`config.mk`:
```
export PLATFORM = asap7
export DESIGN_NAME = fpu_scheduler
export DESIGN_NICKNAME = d
export VERILOG_FILES = /design/src/rtl/fpu_pkg.sv /design/src/rtl/fpu_rr_arbiter.sv /design/src/rtl/fpu_scheduler.sv
export SDC_FILE = /design/constraint.sdc
export NUM_CORES = 1
export LEC_CHECK = 0
export ABC_AREA = 1
export BUFFER_PORTS_ARGS = -buffer_cell BUFx2_ASAP7_75t_R
export CORE_AREA = 1 1 19.4 19.6
export CORNER = TC
export DETAILED_ROUTE_END_ITERATION = 16
export DIE_AREA = 0 0 20.4 20.6
export PLACE_DENSITY = 0.79
export SLEW_MARGIN = 5
export SYNTH_ARGS = -nofsm -noshare
export SYNTH_HDL_FRONTEND = slang
export SYNTH_SLANG_ARGS = --single-unit
export TNS_END_PERCENT = 20
```
`constraint.sdc`:
```
# times in ps, capacitances in fF
create_clock -name clk -period 1280 [get_ports clk]
set_clock_uncertainty 10 [all_clocks]
set_input_delay 384 -clock clk [delete_from_list [all_inputs] [get_ports clk]]
set_output_delay 384 -clock clk [all_outputs]
set_load 1 [all_outputs]
```
`src/rtl/fpu_pkg.sv`:
```
// Shared FPU scheduler definitions: opcodes, FSM states and format helpers.
package fpu_pkg;

    localparam logic [2:0] FPU_ADD = 3'd0;
    localparam logic [2:0] FPU_SUB = 3'd1;
    localparam logic [2:0] FPU_MUL = 3'd2;
    localparam logic [2:0] FPU_DIV = 3'd3;

    typedef enum logic [1:0] {
        ST_IDLE,
        ST_ISSUE,
        ST_WAIT,
        ST_RESP
    } fpu_state_t;

    function automatic int fpu_exp_width(input int bitness);
        case (bitness)
            16:      return 5;
            32:      return 8;
            64:      return 11;
            128:     return 15;
            256:     return 19;
            default: return 0;
        endcase
    endfunction

    function automatic int fpu_man_width(input int bitness);
        case (bitness)
            16:      return 11;
            32:      return 24;
            64:      return 53;
            128:     return 113;
            256:     return 237;
            default: return 0;
        endcase
    endfunction

    // Only the four basic arithmetic opcodes reach the core.
    function automatic logic fpu_op_legal(input logic [31:0] cmd);
        return cmd <= 32'(FPU_DIV);
    endfunction

endpackage

```
`src/rtl/fpu_rr_arbiter.sv`:
```
// Two-way round-robin arbiter: a tie goes to the requester not granted last.
module fpu_rr_arbiter (
    input  logic [1:0] valid,
    input  logic       last_grant,
    output logic       grant_valid,
    output logic       grant_id
);

    always_comb begin
        grant_valid = |valid;
        grant_id    = 1'b0;
        unique case (valid)
            2'b01:   grant_id = 1'b0;
            2'b10:   grant_id = 1'b1;
            2'b11:   grant_id = ~last_grant;
            default: grant_id = 1'b0;
        endcase
    end

endmodule

```
`src/rtl/fpu_scheduler.sv`:
```
// Shares one multi-cycle FPU core between two requesters with a
// round-robin grant, a watchdog and a tagged valid/ready response.
module fpu_scheduler
    import fpu_pkg::*;
#(
    parameter int BITNESS      = 64,
    parameter int COMMAND_SIZE = 3,
    parameter int TIMEOUT      = 64
) (
    input  logic                    clk,
    input  logic                    rst,
    input  logic                    req0_valid,
    output logic                    req0_ready,
    input  logic [BITNESS-1:0]      req0_first,
    input  logic [BITNESS-1:0]      req0_second,
    input  logic [COMMAND_SIZE-1:0] req0_command,
    input  logic                    req1_valid,
    output logic                    req1_ready,
    input  logic [BITNESS-1:0]      req1_first,
    input  logic [BITNESS-1:0]      req1_second,
    input  logic [COMMAND_SIZE-1:0] req1_command,
    output logic                    fpu_start,
    output logic [BITNESS-1:0]      fpu_first,
    output logic [BITNESS-1:0]      fpu_second,
    output logic [COMMAND_SIZE-1:0] fpu_command,
    input  logic                    fpu_done,
    input  logic [BITNESS-1:0]      fpu_result,
    output logic                    rsp_valid,
    input  logic                    rsp_ready,
    output logic                    rsp_id,
    output logic [BITNESS-1:0]      rsp_result,
    output logic                    rsp_error
);

    localparam int CW = (TIMEOUT > 2) ? $clog2(TIMEOUT) : 1;

    fpu_state_t state, state_next;

    logic                    last_grant;
    logic [CW-1:0]           tmo_cnt;
    logic                    grant_valid;
    logic                    grant_id;
    logic [BITNESS-1:0]      win_first;
    logic [BITNESS-1:0]      win_second;
    logic [COMMAND_SIZE-1:0] win_command;
    logic                    win_legal;
    logic                    timeout_hit;

    fpu_rr_arbiter u_arb (
        .valid       ({req1_valid, req0_valid}),
        .last_grant  (last_grant),
        .grant_valid (grant_valid),
        .grant_id    (grant_id)
    );

    always_comb begin
        win_first   = grant_id ? req1_first   : req0_first;
        win_second  = grant_id ? req1_second  : req0_second;
        win_command = grant_id ? req1_command : req0_command;
        win_legal   = fpu_op_legal(32'(win_command));
        timeout_hit = (tmo_cnt == CW'(TIMEOUT - 1));
    end

    always_ff @(posedge clk or posedge rst) begin
        if (rst) state <= ST_IDLE;
        else     state <= state_next;
    end

    always_comb begin
        state_next = state;
        req0_ready = 1'b0;
        req1_ready = 1'b0;
        fpu_start  = 1'b0;
        rsp_valid  = 1'b0;
        unique case (state)
            ST_IDLE: begin
                if (grant_valid) begin
                    req0_ready = ~grant_id;
                    req1_ready = grant_id;
                    state_next = win_legal ? ST_ISSUE : ST_RESP;
                end
            end
            ST_ISSUE: begin
                fpu_start  = 1'b1;
                state_next = ST_WAIT;
            end
            ST_WAIT: begin
                if (fpu_done || timeout_hit) state_next = ST_RESP;
            end
            ST_RESP: begin
                rsp_valid = 1'b1;
                if (rsp_ready) state_next = ST_IDLE;
            end
            default: state_next = ST_IDLE;
        endcase
    end

    // Operand latches double as the core inputs; they only move on a grant.
    always_ff @(posedge clk or posedge rst) begin
        if (rst) begin
            last_grant  <= 1'b1;
            tmo_cnt     <= '0;
            fpu_first   <= '0;
            fpu_second  <= '0;
            fpu_command <= '0;
            rsp_id      <= 1'b0;
            rsp_result  <= '0;
            rsp_error   <= 1'b0;
        end else begin
            unique case (state)
                ST_IDLE: begin
                    if (grant_valid) begin
                        fpu_first   <= win_first;
                        fpu_second  <= win_second;
                        fpu_command <= win_command;
                        rsp_id      <= grant_id;
                        if (!win_legal) begin
                            rsp_result <= '0;
                            rsp_error  <= 1'b1;
                        end
                    end
                end
                ST_ISSUE: tmo_cnt <= '0;
                ST_WAIT: begin
                    tmo_cnt <= tmo_cnt + 1'b1;
                    if (fpu_done) begin
                        rsp_result <= fpu_result;
                        rsp_error  <= 1'b0;
                    end else if (timeout_hit) begin
                        rsp_result <= '0;
                        rsp_error  <= 1'b1;
                    end
                end
                ST_RESP: begin
                    if (rsp_ready) last_grant <= rsp_id;
                end
                default: ;
            endcase
        end
    end

endmodule

```
-- Yosys cells after proc, flatten, opt, wreduce, memory -nomap -nowiden
Cells that the tools add are included.
- flip-flop bits (word level): 206
- bits of input ports: 332
- output and inout bits: 201
- word-level logic and storage cells: 59
- add/subtract/negate cells: 1
- order comparisons: 1
- eq/ne operators: 11
- muxes and demuxes: 26
- bitwise gates (word level): 2
- reduce and logical (&&, ||, !) cells: 9
- operators with widths (cell ; number):
    two-way mux 64 bit ; 6
    one-hot mux 64 bit (2 select lines) ; 1
    one-hot mux 6 bit (2 select lines) ; 1
    two-way mux 1 bit ; 10
    == test 2 bit (second input constant) ; 4
    two-way mux 2 bit ; 4
    inequality test 2 bit (second input constant) ; 4
    one-hot mux 2 bit (4 select lines) ; 1
    adder 6 x 1 -> 6 bit (second input constant) ; 1
    == test 6 bit (second input constant) ; 1
    one-hot mux 1 bit (2 select lines) ; 2
    AND reduction 2 bit ; 2
    AND reduction 4 bit ; 1
    nonzero test 2 bit ; 2
    <= comparator 3 x 2 -> 1 bit (second input constant) ; 1
    two-way mux 3 bit ; 1
    inequality test 3 bit (second input constant) ; 1
    AND reduction 3 bit ; 1
    == test 2 x 1 -> 1 bit (second input constant) ; 1
    zero test 2 bit ; 1
    inverter 1 bit ; 2
    OR reduction 2 bit ; 1
    logical OR 1 bit ; 1

-- Longest topological paths before layout
Gate-level depths: netlist (run 1).
- word-level depth: 7
- mapped depth: 8

-- Cells and area by module
From an unflattened synthesis (run 1), not the netlist that was laid out.
- cell total of the unflattened synthesis: 1271
- area total of the unflattened synthesis: 168.574 µm²
- by module, submodules not included (module ; times used ; cells each ; area an instance (µm²)):
    fpu_scheduler ; 1 ; 1268 ; 168.312
    fpu_rr_arbiter ; 1 ; 3 ; 0.262

-- Worst setup path after synthesis (run 1)
No wires, ideal clock.
- path type: input port to output port
- start: input port req0_valid
- end: output port req0_ready
- data arrival time: 497.0 ps
- required time: 886.0 ps
- setup slack: 389.0 ps
- stages on the path: 5
- buffers on the path: 2
- cells stage by stage: INVx1 > OAI21x1 > BUFx2 > AND2x2 > BUFx2
- cells in the longest elaborated chain, start to end: 5
- elaborated cells between the ends (all ways): 7
- those cells by class: 2 x eq/ne; 3 x mux; 1 x bitwise; 1 x reduce/logical
- RTL lines (what ; line ; text):
    from (decl) ; fpu_scheduler.sv:12 ; input logic req0_valid,
    == test 2 bit ; fpu_rr_arbiter.sv:12 ; unique case (valid)
    one-hot mux 1 bit (2 select lines) ; fpu_rr_arbiter.sv:12 ;
    inverter 1 bit ; fpu_scheduler.sv:78 ; req0_ready = ~grant_id;
    two-way mux 1 bit * ; fpu_scheduler.sv:77 ; if (grant_valid) begin
    two-way mux 1 bit * ; fpu_scheduler.sv:75 ; unique case (state)
    to (decl) ; fpu_scheduler.sv:13 ; output logic req0_ready,
Mark *: on every way between the ends. The rest lies on a longest branch, timed or not.

-- Final worst setup path (run 1)
- start: input port req1_valid
- end: output port req0_ready
- cells in the longest elaborated chain, start to end: 5
- elaborated cells between the ends (all ways): 7
- those cells by class: 2 x eq/ne; 3 x mux; 1 x bitwise; 1 x reduce/logical
- RTL lines (what ; line ; text):
    from (decl) ; fpu_scheduler.sv:17 ; input logic req1_valid,
    == test 2 bit ; fpu_rr_arbiter.sv:12 ;
    one-hot mux 1 bit (2 select lines) ; fpu_rr_arbiter.sv:12 ;
    inverter 1 bit ; fpu_scheduler.sv:78 ;
    two-way mux 1 bit * ; fpu_scheduler.sv:77 ;
    two-way mux 1 bit * ; fpu_scheduler.sv:75 ;
Marked as above.

==> results list, run 1 <==
- The worst register-to-register path has a setup slack of around 740 ps.
- Clock slew at reported path FFs: 15 ps
* Die footprint: 420.2 sq um
- The min-delay analysis places its worst path in the category register to register.
- Number of gates resized after cts: 0
* Clock latency on the worst-skew pair: roughly 98 ps
- In this run the power density over the cells is 5099 nW/um^2.
- Hold repair after CTS inserted 0 buffers.
- Async SR Flop Fraction: 100.0%
- Kind of cell with the highest combined delay on the critical path: simple AND/OR/NAND/NOR gates
- The most numerous cell type found on the critical path is BUFx2.
- In this run the static leakage power is 141.0 nW.
* Via count: 12410
* Drt total wl: 4.238 mm
* Cell Area, Synth: 149.3 sq um
- The floorplan step set the die height to approximately 21 um.
- Top achievable clock speed: around 1.0 GHz
- The worst-case IR drop observed on VDD is 0.001731 V.
- The number of buffers and inverters on the critical path is 2.
- The number of cells on the worst reg-to-reg path is 7.
- Adding up every negative setup slack in the final design gives 0 ps.
- Critical Path Stages: 5
* DRC violation total after the first TritonRoute iteration: 383
- In this run the deepest clock path goes through 3 buffers.
- Setup repair after global routing missed its margin: no
- The first detailed-routing pass ran for 4 iterations.
* Hold Path Sink: rsp_result[35]
- The wire-length estimate of the detail-placed layout is 3.232 mm.
- Status: complete, no violations
- Initial cell density of the core: 44.28%
- Critical path cell sequence: BUFx2 -> NOR2x1 -> NOR2x2 -> AND2x2 -> BUFx2
- Summed over its instances, the top area cell type makes up 52.31% of the synthesized netlist area.
- Distinct cell type count of the synthesized netlist: 23
- Yosys attributes the largest share of cell area to DFFASRHQNx1 (52%), OA22x2 (8.7%), INVx1 (6.2%).
- Once the clock tree was built, the setup fixing pass inserted 0 buffers.
- RR Startpoint: state[1]
* Via count of the first global-routing pass: approximately 12000
- Routed Antenna Nets: 0
- For this run, the register share of the synthesized area comes to 52.31%.
- The largest single stage delay on the critical path is 75 ps.
* GR Overflow Total: 0
- Total count of max-transition violations in the final report: 0
- Clock tree from TritonCTS: built
- Hold Path Origin: rsp_result[35]
* Die width: 20.40 um
* # rows: between 60 and 70
- The synthesized design contains ~210 register bits.
- Critical Path End Type: primary output
* Area growth from synthesis to layout: 37.77%
* Reported max-cap violation count: 0
* Setup violators final: 0
- After detailed routing, the average wire length per cell comes to about 2.2 um.
- At the end of routability-driven placement, the weighted congestion stood at 0.6120.
* Period utilisation layout: 74.48%
- Flip-flop cell with the highest count after synthesis: DFFASRHQNx1
- Ports: 533
- CTS Buf Count: 26
- The first global-routing pass estimated 6.311 mm of wire.
- In this run the critical register-to-register path is captured at fpu_second[12].
* Count of H-tree levels built during CTS: 1
- Remaining design rule violation count: 0
* Overall global routing resource usage: 11.76%
- STA classifies the critical path startpoint as a primary input.
- At the placement stage, the worst setup path has a slack of 328.5 ps.
- Clock tree synthesis found a total of 206 sinks.
* Maximum number of pins on one net before global-route repair: 125
* Count of buffers from port buffering: about 530
- Smallest setup slack after layout: 326.7 ps
* Root buffer selected by CTS: BUFx4
* Inserted Diodes: 0
- At the pin with the least slew margin, the transition time is 311.6 ps.
- Vias per Instance: 6.578
* Share of cells above drive strength 1: 44.80%
- The number of hold violations in the final report was 0.
* Largest driver fanout on the critical path: 42
- Data required time of the worst path: 886 ps
- Min-Delay Path Depth: 1
- Arrival time of the worst setup path: 559 ps
- Counting every instance in the synthesized netlist gives 1018.
- Slew Limit Headroom: roughly 2.6%
- Area of the core: 337.1 sq um
- For this design, the slowest cell found on the critical path is AND2x2.
- Start-to-end type of the worst setup path: primary input to primary output
- Nets: 2062
- Minimum clock period after layout: ~950 ps
* Syn Area/Cell: 0.1466 sq um
- Dominant cell type by area after synthesis: DFFASRHQNx1
* Count of warnings emitted by yosys: 1
==> power breakdown <==
part	leakage, nW	switching [W]	total [W]	internal (W)
sequential	35.7	0.0000542	0.000385	0.000330
combinational	94.4	0.000231	0.000476	0.000244
clock	10.8	0.0000726	0.000188	0.000115
total	141	0.000358	0.00105	0.000690
==> metal layers <==
layer / global-route usage [%] / routed length, um
M4: 7.691 / 785
M6: 0 / 0
M5: 6.460 / 393
M3: 21.34 / 1848
M2: 23.31 / 1209
M7: 0 / 0
==> layout make-up <==
| class | count | area [sq um] |
|---|---|---|
| fillers | 1711 | 131.4 |
| flip-flops and latches | 206 | 78.09 |
| multi-input cells | 534 | 56.61 |
| repair buffers | 544 | 40.71 |
| inverters | 212 | 9.346 |
| tie cells | 206 | 9.010 |
| clock buffers | 44 | 7.582 |
| well taps | 136 | 3.966 |
| clock inverters | 4 | 0.3353 |
==> cell usage after synthesis, types with 2 or more instances <==
cell	n
AO22x1	7
BUFx2	55
OA21x2	4
AOI21x1	4
BUFx3	4
BUFx6f	6
DFFASRHQNx1	206
OR2x2	2
OA22x2	89
INVx1	211
OAI21x1	68
NOR2x2	2
NOR2x1	52
NAND2x1	72
AND2x2	93
AO21x1	103
AO221x1	34
==> worst max-delay path by stage <==
| stage | slack, ps | start | end |
|---|---|---|---|
| after floorplan | 104 | rst | last_grant |
| final | 327 | req1_valid | req0_ready |
| after detailed placement | 328 | req1_valid | req0_ready |
| after CTS | 328 | req1_valid | req0_ready |
| after global placement | 328 | req0_valid | req0_ready |
| after global routing | 319 | req0_valid | req0_ready |
==> layout by cell type (no fill, tap or decap), types with 2 or more instances in the layout <==
cell	instances
BUFx8	33
OR2x2	2
NOR2x1	52
OAI21x1	68
INVx1	210
AO21x1	103
AO22x1	7
AO221x1	34
INVx3	4
BUFx10	7
DFFASRHQNx1	206
TIEHIx1	206
NOR2x2	2
BUFx16f	2
NAND2x1	72
AND2x2	93
OA22x2	89
AOI21x1	4
BUFx4	3
OA21x2	4
BUFx2	533
BUFx3	8
==> flip-flops by register name (all words and copies together) (netlist names), 2 cells and up <==
| register | cells |
|---|---|
| fpu_second | 64 |
| rsp_result | 64 |
| tmo_cnt | 6 |
| fpu_first | 64 |
| state | 2 |
| fpu_command | 3 |
==> worst register-to-register path, stage delays in order (launching register included) <==
cell and delay [ps]:
DFFASRHQNx1 91, NAND2x1 50, NOR2x2 24, BUFx6f 52
INVx3 98, BUFx3 93, AO21x1 79, OA22x2 24
==> kinds of logic (layout without fill, tap and decap cells) <==
logic type,Yosys count,in the layout,share of synthesized area [%]
and+or+nand+nor,225,225,13.36
DFF,206,206,52.31
buffers and inverters,277,804,9.728
AOI/OAI and AO/OA,309,309,24.57
other,1,206,0.02930
==> through the flow <==
step | hold slack [ps] | area, sq um | utilization [%] | instances | power (W)
6_report | 45.87 | 205.7 | 61.01 | 1886 | 0.001049
3_3_place_gp | 46.02 | 196.7 | 58.34 | 1835 | 0.0008481
5_1_grt | 47.21 | 205.7 | 61.01 | 1886 | 0.001085
4_1_cts | 46.03 | 204.6 | 60.69 | 1883 | 0.001042
2_1_floorplan | 44.86 | 158.2 | - | 1223 | 0.0007017
3_5_place_dp | 46.41 | 196.7 | 58.34 | 1835 | 0.0008553
Power figures use the tool's default switching activity.
==> run 2, diff against run 1 <==
ABC_AREA = 0   (was 1)
CORE_AREA = 1 1 19.3 19.5   (was 1 1 19.4 19.6)
DIE_AREA = 0 0 20.3 20.5   (was 0 0 20.4 20.6)
clock period = 920 ps   (was 1280 ps; I/O delays follow)
==> run 2 against run 1 <==
  * Sequential power grew 35%
  * Sequential share of layout area grew 0.76 points
  * Clock-buffer cell count shrank 3
  * Sequential cell count is the same
  * Combinational power grew 16%
  * Critical path depth shrank 1
  * Synthesized area shrank 0.93%
  * Power grew 23%
==> results list, run 2 <==
- Slew Limit Headroom: 7.202%
- Leaving out fill and tap cells, the most frequent cells in the layout are BUFx2 (540), INVx1 (299), DFFASRHQNx1 (206), TIEHIx1 (206), OA211x2 (93).
- For this block, the initial DRC count from the detailed router was 378.
- Compound-cell area share of the yosys netlist: 27.44%
- Share of cells above drive strength 1: a little over two fifths
- Leakage power summed over all cells: ~140 nW
* Maximum clock insertion buffer count: 3
* Type of element launching the critical path: primary input
- The finished layout holds between 1500 and 2000 standard cells, fillers aside.
* Setup repair after global routing missed its margin: no
- In this run, CTS created clock tree buffers numbering 25.
- Critical path cell sequence: BUFx2 -> OA21x2 -> AND2x2 -> BUFx2
- CTS built an H-tree with a depth of 1.
- STA puts the critical path data required time at between 600 and 700 ps.
* Initial cell density of the core: 44.13%
- Top achievable clock speed: between 1 and 1.5 GHz
- In the final layout, the multi-input gates occupy 50.58 sq um.
* Vias per Instance: about 6.6
- Data on the critical path arrives at its endpoint at 453 ps.
- The floorplan has 68 rows.
- Area growth from synthesis to layout: 36.32%
* Main combinational cell family by area after synthesis: compound AO/OA/AOI/OAI gates
* M3 WL post-DR: 1.776 mm
- Top cells by instance count after synthesis: INVx1 (300), DFFASRHQNx1 (206), OA211x2 (93)
- Drt total wl: 4.123 mm
* Die footprint: 416.2 sq um
* Worst IR drop on VDD: 0.001987 V
- Count of buffers from port buffering: 532
- CP bufs+invs: 2
- Count of warnings emitted by yosys: 1
- Clock latency on the worst-skew pair: 96 ps
* Power density cells: around 6400 nW/um^2
- The core region is 335.1 sq um.
* Slew of the pin with the lowest slew margin: 297.0 ps
* Chip Height: approximately 20 um
- By area the synthesized netlist is led by DFFASRHQNx1 (53%), INVx1 (8.9%), OA211x2 (7.3%).
- Number of synthesized register bits: 206
- The tool flagged a number of max-cap violations equal to 0.
- Part of the Yosys area used for sequential elements: 52.80%
- In this run the worst path has a maximum fanout of 49.
* Mean routed wirelength per cell: between 2 and 2.5 um
- Most used standard cell by instance count after synthesis: INVx1
- Remaining design rule violation count: 0
- The number of hold violations in the final report is 0.
* Adder-cell area share of the yosys netlist: 0%
- Top cell type's share of synthesized area: 52.80%
- From left edge to right edge, the die measures between 20 and 25 um.
- Summing the areas of all xor and xnor instances in the mapped netlist gives 0.1084% of the synthesized area.
- DFFASRHQNx1 takes more of the synthesized area than any other cell.
* Status: complete, no violations
- Number of cells after detailed placement: 1851
- Maximum number of pins on one net before global-route repair: 134
- Slowest-stage cell, CP: OA21x2
- Min-Delay Path Depth: 1
- Critical Path Stages: 4
- Routed Antenna Nets: 0
* Dpl hpwl: 3.182 mm
- The largest single stage delay on the critical path is 82 ps.
- After clock tree synthesis, the clock-pin slew on the worst setup and hold paths is 15 ps.
- After synthesis the cells add up to 147.9 sq um.
- Of all flip-flops after synthesis, the portion carrying an async set or reset was between 90% and 100%.
- The first global-routing pass estimated between 6 and 7 mm of wire.
* Setup violators final: 0
- Nets: ~2100
- Placer Congestion: 0.5983
- After synthesis, the mean cell area works out to about 0.14 sq um.
- Filler Cell Count: between 1500 and 2000
- Synthesis instantiated 27 different standard cells from the library.
* Inserted Diodes: 0
* Ports: 533
* WL M4: 797 um
- The most numerous cell type found on the critical path is BUFx2.
- Simple-gate share of the synthesized area: 6.655%
- GR Overflow Total: 0
- Hold repair after CTS inserted 0 buffers.
- Kind of cell with the highest combined delay on the critical path: compound AO/OA/AOI/OAI gates
- The max-slew violation total from the final report is 0.
* Root buffer selected by CTS: BUFx4
* Via count: 12540
- Total negative slack: 0 ps
- Clock tree from TritonCTS: built
- Synthesis produced ~1000 cells.
- The worst setup path is captured at a primary output.
- In the synthesized netlist the dominant register cell turns out to be DFFASRHQNx1.
- In the final layout, flip-flops and latches occupy 78.09 sq um.
* Overall global routing resource usage: 11.50%
- DR pass1 iterations: 4
- The detailed router put a total of 1.264 mm of wire on M2.
- Setup slack, reg-to-reg: 431 ps
- Power comes to 0.001291 W.
- Period utilisation layout: 80.28%
- Minimum clock period after layout: about 740 ps
* Registers with the most flip-flops: fpu_first: 64 flops, fpu_second: 64 flops, rsp_result: 64 flops
* Most common library cell in the layout ignoring fill and taps: BUFx2
- In this run the worst hold path is classified as register to register.
- Via count of the first global-routing pass: around 12000
* Total number of clock tree sinks: 206
- Hold Worst Slack: 47.10 ps
- After clock tree synthesis, the setup repair step added 0 buffers.
- Number of gates resized after cts: 0
- Depth of the worst register-to-register path: 6
- The worst setup path is of the primary input to primary output kind.
run 2: cell types whose count changed in the layout (fill, tap and decap cells not counted), sizes merged, moves of 50 or more:
cell   before  now
AND2       93    1
AO22        7   64
OA22       89    0
OAI21      68    3
NOR2       54    4
AO21      103   51
OA211       0   93
INV       216  304
AOI21       4   90
run 2: report_power, final:
group / internal [W] / total [W] / switching (W) / leakage [nW]
Clock: 0.000127 / 0.000220 / 0.0000925 / 8.45
Sequential: 0.000448 / 0.000520 / 0.0000718 / 36.0
Combinational: 0.000270 / 0.000551 / 0.000281 / 94.4
Total: 0.000845 / 0.00129 / 0.000445 / 139
run 2: worst reg2reg max path, stage delays in order (launching register included):
cell and delay, ps:
DFFASRHQNx1 76, OAI21x1 44, BUFx6f 70, BUFx6f 139, NAND2x1 62, OA211x2 46
AOI21x1 15
run 2: cells by family after synthesis:
logic type | count (synthesis)
and+or+nand+nor | 111
xor gates and xnor gates | 1
other | 1
DFF | 206
buffers and inverters | 374
AOI/OAI and AO/OA | 347
run 2: area by class of cell:
class	count	share of cell area, %
inverters	302	6.596
multi-input cells	459	25.09
flip-flops and latches	206	38.74
clock buffers	41	3.088
tie cells	206	4.470
clock inverters	2	0.07955
well taps	136	1.967
repair buffers	543	19.98
run 2: metrics by stage:
step,setup WS [ps],area [sq um],util [%]
CTS,183.7,201.2,60.03
finish,181.5,201.6,60.16
global route,176.9,201.6,60.16
detailed placement,184.3,194.8,58.12
floorplan,234.5,156.9,-
global placement,190.2,194.8,58.12
run 2: routing by layer:
metal / global-route usage [%] / part of all wire [%] / vias up
M7: 0 / 0 / -
M6: 0 / 0 / 0
M5: 4.498 / 6.9 / 0
M4: 7.499 / 19 / 289
M3: 21.11 / 43 / 1228
M2: 24.11 / 31 / 6462
M1: - / - / 4561
run 2: worst paths after layout:
kind,from,endpoint
min reg2reg,fpu_first[60],fpu_first[60]
min in group asynchronous,rst,fpu_first[51]
max in group asynchronous,rst,fpu_second[0]
min,fpu_first[60],fpu_first[60]
max,req1_valid,req0_ready
max reg2reg,last_grant,fpu_second[14]
==> run 3, diff against run 2 <==
ABC_AREA = 1   (was 0)
CORE_AREA = 1 1 19.6 19.8   (was 1 1 19.3 19.5)
DIE_AREA = 0 0 20.6 20.8   (was 0 0 20.3 20.5)
PLACE_DENSITY = 0.8   (was 0.79)
clock period = 670 ps   (was 920 ps; I/O delays follow)
==> run 3 against run 2 <==
  * Via count is 0.90% lower
  * Worst hold slack worse by 1.0 ps
  * Sequential share of layout area is 0.57 points lower
  * First-iteration DRC count is 2.6% higher
  * Register-to-register slack worse by 260 ps
  * Core utilization is 0.87 points lower
  * Non-clock buffer count is 3 higher
  * Clock power is 48% higher
  * Sequential cell count stayed put
  * Combinational power is 61% higher
  * Die area is 3.0% higher
  * Global-route usage is 0.057 points higher
==> results list, run 3 (synthesis results as in run 1) <==
* Drt total wl: ~4.3 mm
- The die is about 21 um tall.
- STA classifies the critical path endpoint as a primary output.
* Dpl hpwl: 3.248 mm
- At the later pin of the worst-skew pair, clock insertion delay measures 97 ps.
- Reported max-cap violation count: 0
- Clock tree from TritonCTS: built
- Entering global routing, the biggest net connects 125 pins.
- Setup violations remaining at the end of the flow were counted as 0.
- Minimum clock period after layout: 527.7 ps
- Registers take 78.09 sq um.
- The count of buffers added on input and output ports is roughly 530.
* Logic pwr share: 45.5%
- Nets: 2063
- Crit-path max cell delay: 30 ps
- The first routing iteration left 388 violations.
- Period utilisation layout: between 70% and 80%
- Of all nets on the critical path, the largest fanout is 5.
- The area growth from synthesis to layout is 37.07%.
- The first global-routing pass estimated roughly 6.4 mm of wire.
- M2 usage: 23.80%
- For this run, global-route usage on M4 was measured as 7.037%.
* Arrival time of the worst setup path: 317 ps
- Summed over all nets, the switching power comes to 0.0006744 W.
- Share of total power in the clock network: roughly 17%
* Mean routed wirelength per cell: 2.252 um
- Gates resized during post-CTS repair numbered 0.
- M3 GRT Util: a little over a fifth
* Kind of cell with the highest combined delay on the critical path: simple AND/OR/NAND/NOR gates
* Count of H-tree levels built during CTS: 1
- Worst IR drop on VDD: 0.002714 V
- After detailed routing, the number of remaining DRC violations is 0.
- The via count of the first global-routing pass is approximately 12000.
- DR pass1 iterations: 4
- Registers with the most flip-flops: fpu_first: 64 flops, fpu_second: 64 flops, rsp_result: 64 flops
* Leakage power summed over all cells: 139.3 nW
* # rows: 69
- Share of cells above drive strength 1: 44.80%
* Die width: between 20 and 25 um
* Data required time of the worst path: 459 ps
* Setup repair after global routing missed its margin: no
- Highest-count cells in the layout ignoring fill and taps: BUFx2 (540), INVx1 (210), DFFASRHQNx1 (206), TIEHIx1 (206), AO21x1 (103)
- Status: complete, no violations
* Area of the core: 345.1 sq um
* Final hold vios: 0
- In this run the worst hold path is classified as register to register.
- Most frequent cell on the critical path: BUFx2
- GR Overflow Total: 0
- Global-route layer with the greatest usage: M2
* Inserted Diodes: 0
- Type of element launching the critical path: primary input
* Filler Cell Count: 1776
* Total count of max-transition violations in the final report: 0
- Based on the critical path, the design can be clocked at up to 1.895 GHz.
* Slowest-stage cell, CP: AND2x2
- Via count: roughly 12000
- After detailed placement, the design holds a cell count of 1842.
- Routed Antenna Nets: 0
- Non-Filler Instances: 1888
- The number of clock buffers added by TritonCTS is 25.
* Switching part of the total: 34.58%
- Together, buffers and inverters on the worst path number 2.
- In the final timing run, aggregate negative setup slack is 0 ps.
* Sequential group share of total power: 37.8%
- Placer Congestion: 0.6149
* Power density cells: 9534 nW/um^2
* Slew of the pin with the lowest slew margin: ~280 ps
- Overall global routing resource usage: 11.56%
- Setup slack, reg-to-reg: 167 ps
* Initial cell density of the core: 43.26%
* Internal power consumption: 0.001276 W
- End-of-flow core utilization: 59.29%
- Multi-input logic area: 56.61 sq um
* Die footprint: 428.5 sq um
* Vias per Instance: 6.582
* Ports: around 530
- Root buffer selected by CTS: BUFx4
* Maximum clock insertion buffer count: 3
* Slew Limit Headroom: 13.77%
- Hold repair after CTS inserted 0 buffers.
- Total number of clock tree sinks: 206
* Critical path cell sequence: BUFx2 -> NOR2x1 -> NOR2x2 -> AND2x2 -> BUFx2
- After clock tree synthesis, the clock-pin slew on the worst setup and hold paths is 16 ps.
- The library cell used most frequently in the layout, excluding fill and tap cells, is BUFx2.
- Setup fix buffers added after clock tree synthesis: 0
- Start-to-end type of the worst setup path: primary input to primary output
[run 3: area by class of cell]
type                       count  area share, %
timing repair buffer         546          19.78
tap                          138          1.967
inverter                     212          4.575
multi-input combinational    534          27.67
sequential                   206          38.17
clock inverter                 1        0.03563
tie                          206          4.404
clock buffer                  45          3.399
[run 3: worst paths after layout]
path	startpoint	end	depth (start not counted)
max in group asynchronous	rst	fpu_first[42]	3
hold / removal	rsp_result[1]	rsp_result[1]	1
setup reg to reg	state[1]	fpu_first[20]	7
setup / recovery	req1_valid	req0_ready	5
hold reg to reg	rsp_result[1]	rsp_result[1]	1
min in group asynchronous	rst	fpu_second[19]	2
[run 3: per-layer routing]
layer	part of all wire [%]	up-vias	wire (um)
M2	31	6435	1311
M6	0	0	0
M1	-	4490	-
M4	17	356	721
M5	8.9	2	378
M3	43	1144	1841
M7	0	-	0
[run 3: per-stage QoR]
stage | hold WS, ps | total power, W | setup slack (ps) | area, sq um
floorplan | 44.86 | 0.001338 | 66.43 | 158.3
global placement | 46.45 | 0.001619 | 130.9 | 197.6
detailed placement | 46.86 | 0.001634 | 126.2 | 197.6
CTS | 46.53 | 0.001956 | 139.9 | 204.6
global route | 47.35 | 0.002021 | 127.6 | 204.6
finish | 46.05 | 0.001951 | 142.3 | 204.6
[run 3: power groups by stage]
stage,clock [W],sequential (W),combinational (W)
final,0.000325,0.000737,0.000888
after global placement,0,0.000742,0.000877
after detailed placement,0,0.000745,0.000889
after CTS,0.000329,0.000737,0.000891
after global routing,0.000342,0.000747,0.000932
after floorplan,0,0.000727,0.000611
